<file path="src/rtl/ddc_arb_pkg.sv">
// Shared types and constants for the DDC output arbiter: FSM states and
// channel-tag encoding carried alongside each sample word.
package ddc_arb_pkg;

  typedef enum logic {
    IDLE = 1'b0,
    SLOT = 1'b1
  } arb_state_e;

  localparam int CHIDX_W = 4;

  localparam logic [CHIDX_W-1:0] CHIDX_INVALID = 4'd0;
  localparam logic [CHIDX_W-1:0] CHIDX_I       = 4'd1;
  localparam logic [CHIDX_W-1:0] CHIDX_Q       = 4'd2;

endpackage

</file>
<file path="src/rtl/ddc_rr_pick.sv">
// Combinational round-robin picker: first set bit of i_req at or above
// i_ptr, wrapping modulo NUM_REQ.
module ddc_rr_pick #(
  parameter  int NUM_REQ = 4,
  localparam int IDX_W   = $clog2(NUM_REQ)
) (
  input  logic [NUM_REQ-1:0] i_req,
  input  logic [IDX_W-1:0]   i_ptr,
  output logic               o_any,
  output logic [IDX_W-1:0]   o_win
);

  localparam logic [IDX_W:0] NREQ_L = (IDX_W+1)'(NUM_REQ);

  logic [NUM_REQ-1:0] w_rot;
  logic [IDX_W:0]     w_off;
  logic [IDX_W:0]     w_sum;

  // Rotate so the pointer position lands at bit 0; the first set bit of
  // the rotated vector is the offset of the winner from the pointer.
  assign w_rot = NUM_REQ'({i_req, i_req} >> i_ptr);
  assign o_any = |i_req;

  always_comb begin
    w_off = '0;
    for (int k = NUM_REQ-1; k >= 0; k--) begin
      if (w_rot[k]) w_off = (IDX_W+1)'(k);
    end
    w_sum = {1'b0, i_ptr} + w_off;
    o_win = (w_sum >= NREQ_L) ? IDX_W'(w_sum - NREQ_L) : IDX_W'(w_sum);
  end

endmodule

</file>
<file path="src/rtl/ddc_out_arbiter.sv">
// Shares one serial DDC output bus among NUM_REQ requesters, one slot of
// SLOT_CLK_NUM clocks per grant. DDC_ARB_PRIO0_EN gives requester 0 strict priority.
module ddc_out_arbiter
  import ddc_arb_pkg::*;
#(
  parameter  int NUM_REQ      = 4,
  parameter  int DATA_WIDTH   = 24,
  parameter  int SLOT_CLK_NUM = 8,
  localparam int IDX_W        = $clog2(NUM_REQ)
) (
  input  logic                          CLK,
  input  logic                          nRST,
  input  logic                          Arb_En,
  input  logic [NUM_REQ-1:0]            Req_Valid,
  input  logic [NUM_REQ*DATA_WIDTH-1:0] Req_Data,
  input  logic [NUM_REQ*CHIDX_W-1:0]    Req_ChIdx,
  output logic [NUM_REQ-1:0]            Req_Ack,
  output logic signed [DATA_WIDTH-1:0]  Data_Out,
  output logic                          Data_Out_Valid,
  output logic [CHIDX_W-1:0]            Data_Out_ChIdx,
  output logic [IDX_W-1:0]              Data_Out_ReqIdx,
  output logic                          Busy
);

  localparam int                 CNT_W    = 5;
  localparam logic [CNT_W-1:0]   CNT_LAST = CNT_W'(SLOT_CLK_NUM-1);
  localparam logic [IDX_W-1:0]   IDX_LAST = IDX_W'(NUM_REQ-1);
  localparam logic [NUM_REQ-1:0] ONE_HOT0 = NUM_REQ'(1);

  logic [NUM_REQ-1:0][DATA_WIDTH-1:0] w_data;
  logic [NUM_REQ-1:0][CHIDX_W-1:0]    w_tag;

  arb_state_e          r_state, w_nstate;
  logic [CNT_W-1:0]    r_cnt, w_ncnt;
  logic [IDX_W-1:0]    r_ptr;
  logic                w_grant;

  logic [NUM_REQ-1:0]    w_rr_req;
  logic                  w_rr_any;
  logic [IDX_W-1:0]      w_rr_win;
  logic                  w_any;
  logic [IDX_W-1:0]      w_win;
  logic                  w_ptr_upd;
  logic [IDX_W-1:0]      w_ptr_nxt;

  logic [NUM_REQ-1:0]    r_ack;
  logic [DATA_WIDTH-1:0] r_data;
  logic                  r_vld;
  logic [CHIDX_W-1:0]    r_tag;
  logic [IDX_W-1:0]      r_idx;

  // Packed-array view matches the flat bus layout word-for-word.
  assign w_data = Req_Data;
  assign w_tag  = Req_ChIdx;

`ifdef DDC_ARB_PRIO0_EN
  // Requester 0 bypasses rotation and never moves the pointer.
  assign w_rr_req  = {Req_Valid[NUM_REQ-1:1], 1'b0};
  assign w_any     = Req_Valid[0] | w_rr_any;
  assign w_win     = Req_Valid[0] ? '0 : w_rr_win;
  assign w_ptr_upd = ~Req_Valid[0];
`else
  assign w_rr_req  = Req_Valid;
  assign w_any     = w_rr_any;
  assign w_win     = w_rr_win;
  assign w_ptr_upd = 1'b1;
`endif

  ddc_rr_pick #(.NUM_REQ(NUM_REQ)) u_pick (
    .i_req (w_rr_req),
    .i_ptr (r_ptr),
    .o_any (w_rr_any),
    .o_win (w_rr_win)
  );

  assign w_ptr_nxt = (w_win == IDX_LAST) ? '0 : w_win + IDX_W'(1);

  always_ff @(posedge CLK or negedge nRST) begin
    if (!nRST) begin
      r_state <= IDLE;
      r_cnt   <= '0;
    end else begin
      r_state <= w_nstate;
      r_cnt   <= w_ncnt;
    end
  end

  always_comb begin
    w_nstate = r_state;
    w_ncnt   = r_cnt;
    w_grant  = 1'b0;
    case (r_state)
      IDLE: begin
        if (Arb_En && w_any) begin
          w_grant  = 1'b1;
          w_nstate = SLOT;
          w_ncnt   = '0;
        end
      end
      SLOT: begin
        if (r_cnt == CNT_LAST) begin
          w_ncnt = '0;
          if (Arb_En && w_any) w_grant  = 1'b1;
          else                 w_nstate = IDLE;
        end else begin
          w_ncnt = r_cnt + CNT_W'(1);
        end
      end
      default: begin
        w_nstate = IDLE;
        w_ncnt   = '0;
      end
    endcase
  end

  always_ff @(posedge CLK or negedge nRST) begin
    if (!nRST) begin
      r_ptr  <= '0;
      r_ack  <= '0;
      r_vld  <= 1'b0;
      r_data <= '0;
      r_tag  <= '0;
      r_idx  <= '0;
    end else begin
      r_ack <= '0;
      r_vld <= 1'b0;
      if (w_grant) begin
        r_ack  <= ONE_HOT0 << w_win;
        r_vld  <= 1'b1;
        r_data <= w_data[w_win];
        r_tag  <= w_tag[w_win];
        r_idx  <= w_win;
        if (w_ptr_upd) r_ptr <= w_ptr_nxt;
      end
    end
  end

  assign Req_Ack         = r_ack;
  assign Data_Out        = $signed(r_data);
  assign Data_Out_Valid  = r_vld;
  assign Data_Out_ChIdx  = r_tag;
  assign Data_Out_ReqIdx = r_idx;
  assign Busy            = (r_state == SLOT);

endmodule

</file>
<file path="config.mk">
export PLATFORM = ihp-sg13g2
export DESIGN_NAME = ddc_out_arbiter
export DESIGN_NICKNAME = d
export VERILOG_FILES = /design/src/rtl/ddc_arb_pkg.sv /design/src/rtl/ddc_rr_pick.sv /design/src/rtl/ddc_out_arbiter.sv
export SDC_FILE = /design/constraint.sdc
export NUM_CORES = 1
export LEC_CHECK = 0
export BUFFER_PORTS_ARGS = -buffer_cell sg13g2_buf_4
export CAP_MARGIN = 0
export CORE_UTILIZATION = 34
export DETAILED_ROUTE_END_ITERATION = 6
export GPL_ROUTABILITY_DRIVEN = 0
export PLACE_DENSITY_LB_ADDON = 0.1
export SYNTH_ARGS = -nofsm -noshare
export SYNTH_HDL_FRONTEND = slang
export SYNTH_SLANG_ARGS = --single-unit
</file>
<file path="constraint.sdc">
create_clock -name CLK -period 1.2 [get_ports CLK]
set_input_delay 0.12 -clock CLK [delete_from_list [all_inputs] [get_ports CLK]]
set_output_delay 0.12 -clock CLK [all_outputs]
set_load 0.01 [all_outputs]
</file>
==> results.sh, run 1 <==
export IMPL_status="finished clean"
export IMPL_synth_distinct_cells=27
export IMPL_cts_buffers=9
export IMPL_drt_pass1_iter_count=4
export IMPL_required_ns=1.30
export IMPL_fin_skew_ns=0.00537
export IMPL_synth_top_area_share_pct=44.4
export IMPL_finalMaxSlewViolations=0
export IMPL_fmax_mhz=865
export IMPL_rows=30
export IMPL_nWellTaps=0
export IMPL_netlist_area_um2=4750
export IMPL_setup_viol=0
export IMPL_critPathCaptureType="register"
export IMPL_worstMarginPinSlew_ns=0.248
export IMPL_routedWlPerCell_um=29.8
export IMPL_dieArea_um2=23500
export IMPL_drv_cap=0
export IMPL_hp_start="Req_Data[90]"
export IMPL_diodes=0
export IMPL_critical_path_max_stage_delay_ns=0.22
export IMPL_synth_top_cell_by_area="dfrbpq_1"
export IMPL_syn_num_nets=399
export IMPL_reg2reg_to="Data_Out[2]$_DFFE_PN0P_"
export IMPL_final_period_utilization_pct=96.3
export IMPL_drv_fanout=0
export IMPL_whs_path_depth=3
export IMPL_crit_chain="buf_8 -> nor2b_2 -> a22oi_1 -> o21ai_1 -> buf_2 -> buf_8 -> a221oi_1 -> a22oi_1"
export IMPL_cp_slowest_cell="dfrbpq_2"
export IMPL_postRouteWirelength_um=14500
export IMPL_reg2reg_depth=8
export IMPL_worstHoldEndpoint="Data_Out[18]$_DFFE_PN0P_"
export IMPL_leakagePower_nw=438
export IMPL_synth_seq_cells=43
export IMPL_hpwl_um=12000
export IMPL_power_density_nw_per_um2=874
export IMPL_ant_nets=0
export IMPL_cts_sinks=43
export IMPL_syn_avg_cell_area_um2=17.0
export IMPL_power_mw=6.42
export IMPL_die_w_um=153
export IMPL_slew_headroom_pct=90.1
export IMPL_clk_pin_slew_ns=0.05
export IMPL_seqCellArea_um2=2110
export IMPL_area_growth_pct=54.7
export IMPL_worstReg2RegStart="r_ptr[0]$_DFFE_PN0P_"
export IMPL_clock_latency_ns=0.23
export IMPL_die_h_um=153
export IMPL_antenna_found_initial=0
export IMPL_route_detailed_drc=0
export IMPL_multi_input_area_um2=1890
export IMPL_critical_path_top_delay_family="compound AO/OA/AOI/OAI gates"
export IMPL_cts_buffer_depth=2
export IMPL_final_common_cell="buf_4"
export IMPL_cts_max_level=3
export IMPL_tritoncts="built"
export IMPL_ir_drop_mv=9.54
export IMPL_grt_ovfl_total=0
export IMPL_drive_gt1_share_pct=43.7
export IMPL_fin_area_um2=7340
export IMPL_layout_common_cells="buf_4, a22oi_1, dfrbpq_1, inv_1, a221oi_1"
export IMPL_grt_max_degree=9
export IMPL_drt_iter0_drc=164
export IMPL_track_usage_pct=8.22
export IMPL_start_kind="register"
export IMPL_synth_warning_count=1
export IMPL_synth_seq_area_share_pct=44.4
export IMPL_path_class="reg2reg"
export IMPL_start_util_pct=35.6
export IMPL_grt_first_pass_wirelength_um=21400
export IMPL_viasPerCell=5.91
export IMPL_hold_viol=0
export IMPL_placed_cell_area_um2=6990
export IMPL_port_buffers=154
export IMPL_syn_inst=280
export IMPL_fin_util_pct=55.1
export IMPL_synth_area_leaders="dfrbpq_1, a22oi_1, a221oi_1"
export IMPL_hold_class="in2reg"
export IMPL_cp_arrival_ns=1.25
export IMPL_vias=2867
export IMPL_reg2reg_slack_ns=0.04
export IMPL_io_pins=155
export IMPL_num_fill_cells=744
export IMPL_grt_pass1_vias=2972
export IMPL_cts_root_buffer="buf_4"
export IMPL_worst_path_buf_inv=3
export IMPL_rsz0062_at_grt="true"
export IMPL_period_minus_slack_ns=1.16
export IMPL_path_max_fanout=8
export IMPL_nNetsFinal=601
export IMPL_coreArea_um2=13300
==> worst max-delay path by stage <==
stage,start,cells past startpoint,to
after floorplan,r_ptr[1]$_DFFE_PN0P_,9,Data_Out[10]$_DFFE_PN0P_
after global placement,r_ptr[0]$_DFFE_PN0P_,8,Data_Out[9]$_DFFE_PN0P_
after detailed placement,r_ptr[0]$_DFFE_PN0P_,8,Data_Out[2]$_DFFE_PN0P_
after CTS,r_ptr[0]$_DFFE_PN0P_,8,Data_Out[2]$_DFFE_PN0P_
after global routing,r_ptr[0]$_DFFE_PN0P_,8,Data_Out[9]$_DFFE_PN0P_
final,r_ptr[0]$_DFFE_PN0P_,8,Data_Out[2]$_DFFE_PN0P_
==> registers in the layout, indices dropped and copies added, names as in the netlist <==
signal           flops
Data_Out_ReqIdx      2
r_cnt                5
r_ptr                2
Busy                 1
Data_Out_Valid       1
Data_Out            24
Req_Ack              4
Data_Out_ChIdx       4
==> what timing repair did <==
item | in CTS | in global routing
hold buffers | 0 | 0
resized for setup | 6 | 21
setup endpoints to repair | 17 | 30
setup buffers | 1 | 5
pin swaps | 1 | 22
==> worst register-to-register path, stage delays in order, from the launching register on <==
cell	delay, ns
dfrbpq_2	0.22
buf_8	0.09
nor2b_2	0.06
a22oi_1	0.08
o21ai_1	0.17
buf_2	0.15
buf_8	0.09
a221oi_1	0.08
a22oi_1	0.09
==> logic make-up after synthesis <==
family                 count (synthesis)  synth area share, %
AOI/OAI and AO/OA                    124                 29.8
buffers and inverters                 60                 16.1
DFF                                   43                 44.4
and+or+nand+nor                       53                 9.67
==> area by class of cell <==
cell class,instances,area share [%]
repair buffers,216,40.6
inverters,35,2.72
multi-input cells,177,25.7
clock inverters,5,0.371
flip-flops and latches,43,28.8
clock buffers,9,1.78
==> power by group <==
group	switching (mW)	internal, mW
combinational	1.29	1.59
clock	0.340	0.288
sequential	0.217	2.69
==> cell usage after synthesis (all sizes together) <==
cell type,instances
buf,25
nand2,13
or2,2
o21ai,21
nand3b,1
nor2,9
nand4,1
a21oi,11
and2,5
nor3,2
dfrbpq,43
nand2b,7
nor2b,7
a21o,3
a22oi,59
a221oi,30
inv,35
nand3,4
nor4,2
==> routing by layer <==
| layer | wire length (µm) | GRT usage (%) |
|---|---|---|
| Metal4 | 399 | 0.253 |
| Metal3 | 6440 | 12.6 |
| Metal5 | 0 | 0 |
| Metal2 | 7610 | 21.1 |
==> per-stage QoR <==
step	setup TNS, ns	setup slack (ns)	cells	hold slack, ns
after floorplan	0	0.160	280	0.217
after global placement	0	0.0153	465	0.288
after detailed placement	-0.0302	-0.0149	465	0.280
after CTS	-0.00443	-0.00443	480	0.0774
after global routing	-0.557	-0.0436	485	0.0721
final	0	0.0442	485	0.0933
(Power assumes the default switching activity.)
==> inputs of run 2 (changes only) <==
- SYNTH_HIERARCHICAL: not set -> 1
==> results.sh, run 2 <==
export IMPL_setup_ws_ns=-0.0156
export IMPL_ir_drop_mv=7.36
export IMPL_rows=30
export IMPL_p_comb_share_pct=48.5
export IMPL_drv_cap=0
export IMPL_ant_nets=0
export IMPL_path_max_fanout=7
export IMPL_hold_class="in2async"
export IMPL_reg2reg_slack_ns=-0.02
export IMPL_rsz0062_at_grt="true"
export IMPL_die_h_um=150
export IMPL_grt_pass1_vias=2266
export IMPL_power_mw=7.07
export IMPL_period_minus_slack_ns=1.22
export IMPL_final_common_cell="buf_4"
export IMPL_grt_ovfl_total=0
export IMPL_antenna_found_initial=0
export IMPL_dp_cells=346
export IMPL_placed_cell_area_um2=7040
export IMPL_route_detailed_drc=0
export IMPL_nWellTaps=0
export IMPL_path_class="reg2reg"
export IMPL_grt_busiest_layer="Metal2"
export IMPL_p_int_mw=5.44
export IMPL_grt_max_degree=9
export IMPL_area_growth_pct=62.7
export IMPL_vias=1996
export IMPL_slew_headroom_pct=90.8
export IMPL_yosys_most_used_dff="dfrbpq_1"
export IMPL_syn_num_nets=287
export IMPL_coreArea_um2=13000
export IMPL_synth_common_cells="dfrbpq_1, mux2_1, mux4_1, o21ai_1, inv_1"
export IMPL_largest_reg_flops=24
export IMPL_cts_max_level=3
export IMPL_drt_iter0_drc=106
export IMPL_cts_root_buffer="buf_4"
export IMPL_power_density_nw_per_um2=961
export IMPL_drt_pass1_iter_count=4
export IMPL_cp_arrival_ns=1.33
export IMPL_drive_gt1_share_pct=53.6
export IMPL_fin_area_um2=7360
export IMPL_synth_warning_count=4
export IMPL_final_cells=366
export IMPL_worst_path_buf_inv=2
export IMPL_port_buffers=154
export IMPL_viasPerCell=5.45
export IMPL_syn_avg_cell_area_um2=26.9
export IMPL_die_w_um=150
export IMPL_track_usage_pct=7.14
export IMPL_diodes=0
export IMPL_critical_path_top_delay_family="multiplexers"
export IMPL_dieArea_um2=22600
export IMPL_nNetsFinal=482
export IMPL_p_switching_mw=1.63
export IMPL_netlist_area_um2=4520
export IMPL_fin_tns_setup_ns=-0.0628
export IMPL_violations="setup timing"
export IMPL_dp_slack_ns=-0.0892
export IMPL_leakagePower_nw=426
export IMPL_clock_latency_ns=0.23
export IMPL_synth_seq_cells=43
export IMPL_fin_util_pct=56.6
export IMPL_switching_share_pct=23.1
export IMPL_hold_buffers=0
export IMPL_synth_distinct_cells=29
export IMPL_num_fill_cells=683
export IMPL_crit_start="r_ptr[1]$_DFFE_PN0P_"
export IMPL_tritoncts="built"
export IMPL_clk_pin_slew_ns=0.04
export IMPL_critPathCaptureType="register"
export IMPL_final_period_utilization_pct=101
export IMPL_fmax_mhz=823
export IMPL_crit_chain="nand2_2 -> a21o_1 -> a221oi_1 -> buf_2 -> buf_8 -> mux4_1 -> mux2_1"
export IMPL_postRouteWirelength_um=11500
export IMPL_worstMarginPinSlew_ns=0.231
export IMPL_grtUsagemetal3_pct=11.6
export IMPL_hpwl_um=9850
export IMPL_status="finished with violations"
export IMPL_cts_sinks=43
export IMPL_cts_buffer_depth=2
export IMPL_pwr_share_clk_pct=8.7
export IMPL_synth_seq_area_share_pct=46.6
export IMPL_synth_area_leaders="dfrbpq_1, mux4_1, mux2_1"
export IMPL_critical_path_max_stage_delay_ns=0.22
export IMPL_worstReg2RegStart="r_ptr[1]$_DFFE_PN0P_"
export IMPL_io_pins=155
export IMPL_grt_first_pass_wirelength_um=17200
export IMPL_synth_top_area_share_pct=46.6
export IMPL_layout_common_cells="buf_4, dfrbpq_1, mux2_1, mux4_1, buf_1"
export IMPL_seq_power_share_pct=42.8
export IMPL_cts_buffers=9
export IMPL_synth_top_cell_by_area="dfrbpq_1"
export IMPL_finalMaxSlewViolations=0
export IMPL_hold_slack_ns=0.107
export IMPL_setup_viol=9
export IMPL_use_metal2_pct=17.6
export IMPL_start_kind="register"
export IMPL_use_metal4_pct=0
export IMPL_routedWlPerCell_um=31.4
export IMPL_syn_inst=168
export IMPL_start_util_pct=34.8
export IMPL_required_ns=1.31
export IMPL_cp_slowest_cell="dfrbpq_2"
export IMPL_drv_fanout=0
export IMPL_hold_viol=0
export IMPL_fin_skew_ns=0.00542
export IMPL_synth_most_common_cell="dfrbpq_1"
==> run 2: cell count changes after synthesis, sizes merged, moves of 4 or more <==
cell	previous run	this run
a22oi	59	1
mux2	0	34
a221oi	30	1
inv	35	7
mux4	0	28
buf	25	12
o21ai	21	9
a21oi	11	3
nand2	13	6
nor2	9	2
and2	5	0
nor2b	7	2
nand2b	7	3
==> run 2: final timing paths <==
path                                            endpoint  cells after the start
worst max register to register  Data_Out[10]$_DFFE_PN0P_                      7
worst min-delay path            Data_Out_Valid$_DFF_PN0_                      1
min in group CLK                          Busy$_DFF_PN0_                      4
max in group asynchronous        Data_Out[1]$_DFFE_PN0P_                      2
worst min register to register  Data_Out[20]$_DFFE_PN0P_                      1
worst max-delay path            Data_Out[10]$_DFFE_PN0P_                      7
==> run 2: layout make-up <==
type	count	area (µm²)	area share, %
clock buffers	9	131	1.78
flip-flops and latches	43	2110	28.7
repair buffers	196	2900	39.4
inverters	7	68.9	0.937
clock inverters	5	27.2	0.370
multi-input cells	106	2120	28.9
==> run 2: logic make-up after synthesis <==
| group | after synthesis | share of synthesized area (%) |
|---|---|---|
| flops | 43 | 46.6 |
| buf+inv | 19 | 6.62 |
| mux | 62 | 37.4 |
| xor+xnor | 2 | 0.642 |
| simple gates | 26 | 5.25 |
| compound gates | 16 | 3.53 |
==> run 2: repair_timing <==
| action | CTS | global route |
|---|---|---|
| resized for setup | 7 | 7 |
| setup endpoints to repair | 28 | 32 |
| pin swaps | 4 | 1 |
| setup buffers | 6 | 2 |
==> run 2: power by group through the flow <==
stage	Clock (mW)	Sequential, mW	Combinational (mW)
after floorplan	0	3.10	1.83
after global placement	0	3.05	3.28
after detailed placement	0	3.04	3.30
after CTS	0.641	3.04	3.42
after global routing	0.705	3.09	3.66
final	0.617	3.02	3.43
==> run 2: worst reg2reg max path, delay by kind of cell, from the launching register on <==
family                 cells  stage delay, ns
AO/OA/AOI/OAI              2            0.25
buffers and inverters      2            0.26
flip-flops                 1            0.22
multiplexers               2            0.33
AND/OR/NAND/NOR            1            0.05
==> run 2: per-layer routing <==
metal	part of all wire, %	wire, µm
Metal5	0	0
Metal4	0.63	72
Metal3	44	5010
Metal2	56	6410
==> inputs of run 3 (changes only) <==
- ABC_AREA: not set -> 1
==> results.sh, run 3 <==
export IMPL_io_pins=155
export IMPL_netlist_area_um2=5520
export IMPL_syn_inst=440
export IMPL_dp_cells=624
export IMPL_hold_class="in2async"
export IMPL_route_detailed_drc=0
export IMPL_cp_arrival_ns=1.66
export IMPL_drv_fanout=0
export IMPL_synth_top_area_share_pct=38.2
export IMPL_drv_cap=0
export IMPL_finalMaxSlewViolations=0
export IMPL_vias=3230
export IMPL_path_class="reg2reg"
export IMPL_drt_iter0_drc=172
export IMPL_antenna_found_initial=0
export IMPL_final_cells=649
export IMPL_die_h_um=162
export IMPL_fin_util_pct=57.3
export IMPL_setup_viol=36
export IMPL_synth_warning_count=4
export IMPL_cts_max_level=3
export IMPL_cts_buffers=9
export IMPL_setup_ws_ns=-0.346
export IMPL_syn_avg_cell_area_um2=12.5
export IMPL_final_period_utilization_pct=129
export IMPL_synth_distinct_cells=21
export IMPL_synth_most_common_cell="nand2_1"
export IMPL_grt_first_pass_wirelength_um=23700
export IMPL_period_minus_slack_ns=1.55
export IMPL_ant_nets=0
export IMPL_fin_skew_ns=0.00501
export IMPL_synth_seq_area_share_pct=38.2
export IMPL_syn_num_nets=559
export IMPL_viasPerCell=4.98
export IMPL_cts_root_buffer="buf_4"
export IMPL_worst_path_most_repeated_cell="nand2_2"
export IMPL_synth_top_cell_by_area="dfrbpq_1"
export IMPL_clock_latency_ns=0.23
export IMPL_rows=33
export IMPL_start_kind="register"
export IMPL_critical_path_max_stage_delay_ns=0.24
export IMPL_hpwl_um=12700
export IMPL_die_w_um=162
export IMPL_grt_max_degree=9
export IMPL_clk_pin_slew_ns=0.05
export IMPL_drt_pass1_iter_count=4
export IMPL_synth_common_cells="nand2_1, nor2b_1, nor2_1, dfrbpq_1, nand2_2"
export IMPL_hold_slack_ns=0.105
export IMPL_worstMarginPinSlew_ns=0.248
export IMPL_worstReg2RegStart="r_ptr[0]$_DFFE_PN0P_"
export IMPL_cp_slowest_cell="dfrbpq_2"
export IMPL_layout_common_cells="buf_4, nand2_1, nand2_2, nor2b_1"
export IMPL_required_ns=1.32
export IMPL_yosys_most_used_dff="dfrbpq_1"
export IMPL_violations="setup timing"
export IMPL_final_common_cell="buf_4"
export IMPL_hold_viol=0
export IMPL_nWellTaps=0
export IMPL_start_util_pct=34.9
export IMPL_path_max_fanout=7
export IMPL_fmax_mhz=647
export IMPL_dieArea_um2=26400
export IMPL_num_fill_cells=904
export IMPL_tritoncts="built"
export IMPL_largest_reg_flops=24
export IMPL_rsz0062_at_grt="true"
export IMPL_area_growth_pct=64.2
export IMPL_cts_buffer_depth=2
export IMPL_critPathCaptureType="register"
export IMPL_reg2reg_to="Data_Out_ChIdx[0]$_DFFE_PN0P_"
export IMPL_reg2reg_depth=18
export IMPL_postRouteWirelength_um=15700
export IMPL_status="finished with violations"
export IMPL_grt_ovfl_total=0
export IMPL_nNetsFinal=763
export IMPL_reg2reg_slack_ns=-0.35
export IMPL_coreArea_um2=15800
export IMPL_crit_chain="inv_4 -> nand2_2 -> nand3_1 -> nand2_2 -> nand2b_1 -> nand2_2 -> nand3_1 -> nand2_1 -> nand2_2 -> inv_2 -> nand2_2 -> buf_8 -> buf_16 -> nor2b_1 -> nor2_1 -> nand2_2 -> nand2_2 -> nand2_1"
export IMPL_hold_buffers=0
export IMPL_synth_seq_cells=43
export IMPL_slew_headroom_pct=90.1
export IMPL_grt_pass1_vias=3503
export IMPL_diodes=0
export IMPL_synth_area_leaders="dfrbpq_1, nor2b_1, nand2_1"
export IMPL_cts_sinks=43
export IMPL_drive_gt1_share_pct=51.8
export IMPL_track_usage_pct=7.96
export IMPL_port_buffers=154
export IMPL_routedWlPerCell_um=24.1
[run 3: cell count changes in the layout (fill, tap and decap cells not counted), sizes merged, moves of 6 or more]
cell,change
buf,+20
inv,+6
nor2b,+111
mux4,-28
mux2,-34
nand2,+147
nor2,+63
nand3,+9
[run 3: how the worst max path moves through the flow]
stage	to	slack [ns]	cells after the start	from
2_1_floorplan	Data_Out[10]$_DFFE_PN0P_	-0.13	20	r_ptr[0]$_DFFE_PN0P_
3_3_place_gp	Data_Out[3]$_DFFE_PN0P_	-0.28	18	r_ptr[0]$_DFFE_PN0P_
3_5_place_dp	Data_Out[1]$_DFFE_PN0P_	-0.34	19	r_ptr[0]$_DFFE_PN0P_
4_1_cts	Data_Out[1]$_DFFE_PN0P_	-0.30	19	r_ptr[0]$_DFFE_PN0P_
5_1_grt	Data_Out_ChIdx[0]$_DFFE_PN0P_	-0.49	18	r_ptr[0]$_DFFE_PN0P_
6_report	Data_Out_ChIdx[0]$_DFFE_PN0P_	-0.35	18	r_ptr[0]$_DFFE_PN0P_
[run 3: layer usage]
layer,vias to the layer above,wire [µm],GRT usage (%)
Metal5,-,0,0
Metal4,0,255,0
Metal3,41,7350,13.6
Metal2,1402,8060,18.8
Metal1,1787,-,-
[run 3: timing repair]
action | 4_1_cts | 5_1_grt
pin swaps | 30 | 20
resized for setup | 44 | 78
endpoints found under the setup margin | 35 | 36
setup buffers | 15 | 1
[run 3: logic make-up (layout without fill, tap and decap cells)]
| kind of cell | Yosys count | after routing | synth area share, % |
|---|---|---|---|
| compound gates | 11 | 11 | 1.84 |
| buf+inv | 34 | 243 | 6.28 |
| flops | 43 | 43 | 38.2 |
| simple gates | 352 | 352 | 53.7 |
[run 3: per-stage QoR]
step	setup TNS, ns	area (µm²)	setup WS, ns
after floorplan	-3.36	5620	-0.129
after global placement	-7.62	8080	-0.283
after detailed placement	-9.53	8080	-0.343
after CTS	-8.82	8680	-0.305
after global routing	-14.59	9060	-0.487
final	-9.19	9060	-0.346
[run 3: area by class of cell]
cell class / instances / area (µm²) / share of cell area, %
clock inverters: 5 / 27.2 / 0.301
multi-input cells: 363 / 3380 / 37.3
inverters: 13 / 81.6 / 0.902
repair buffers: 214 / 3310 / 36.6
clock buffers: 11 / 145 / 1.60
flip-flops and latches: 43 / 2110 / 23.3
[run 3: worst max-delay path, delay by kind of cell (launching register included)]
| family | cells | cell delay (ns) |
|---|---|---|
| simple gates | 14 | 0.93 |
| buf+inv | 4 | 0.28 |
| flops | 1 | 0.24 |
Power of run 3 is not shown: default switching activity piles up to over one toggle a cycle in this logic, so the estimate is an artifact.
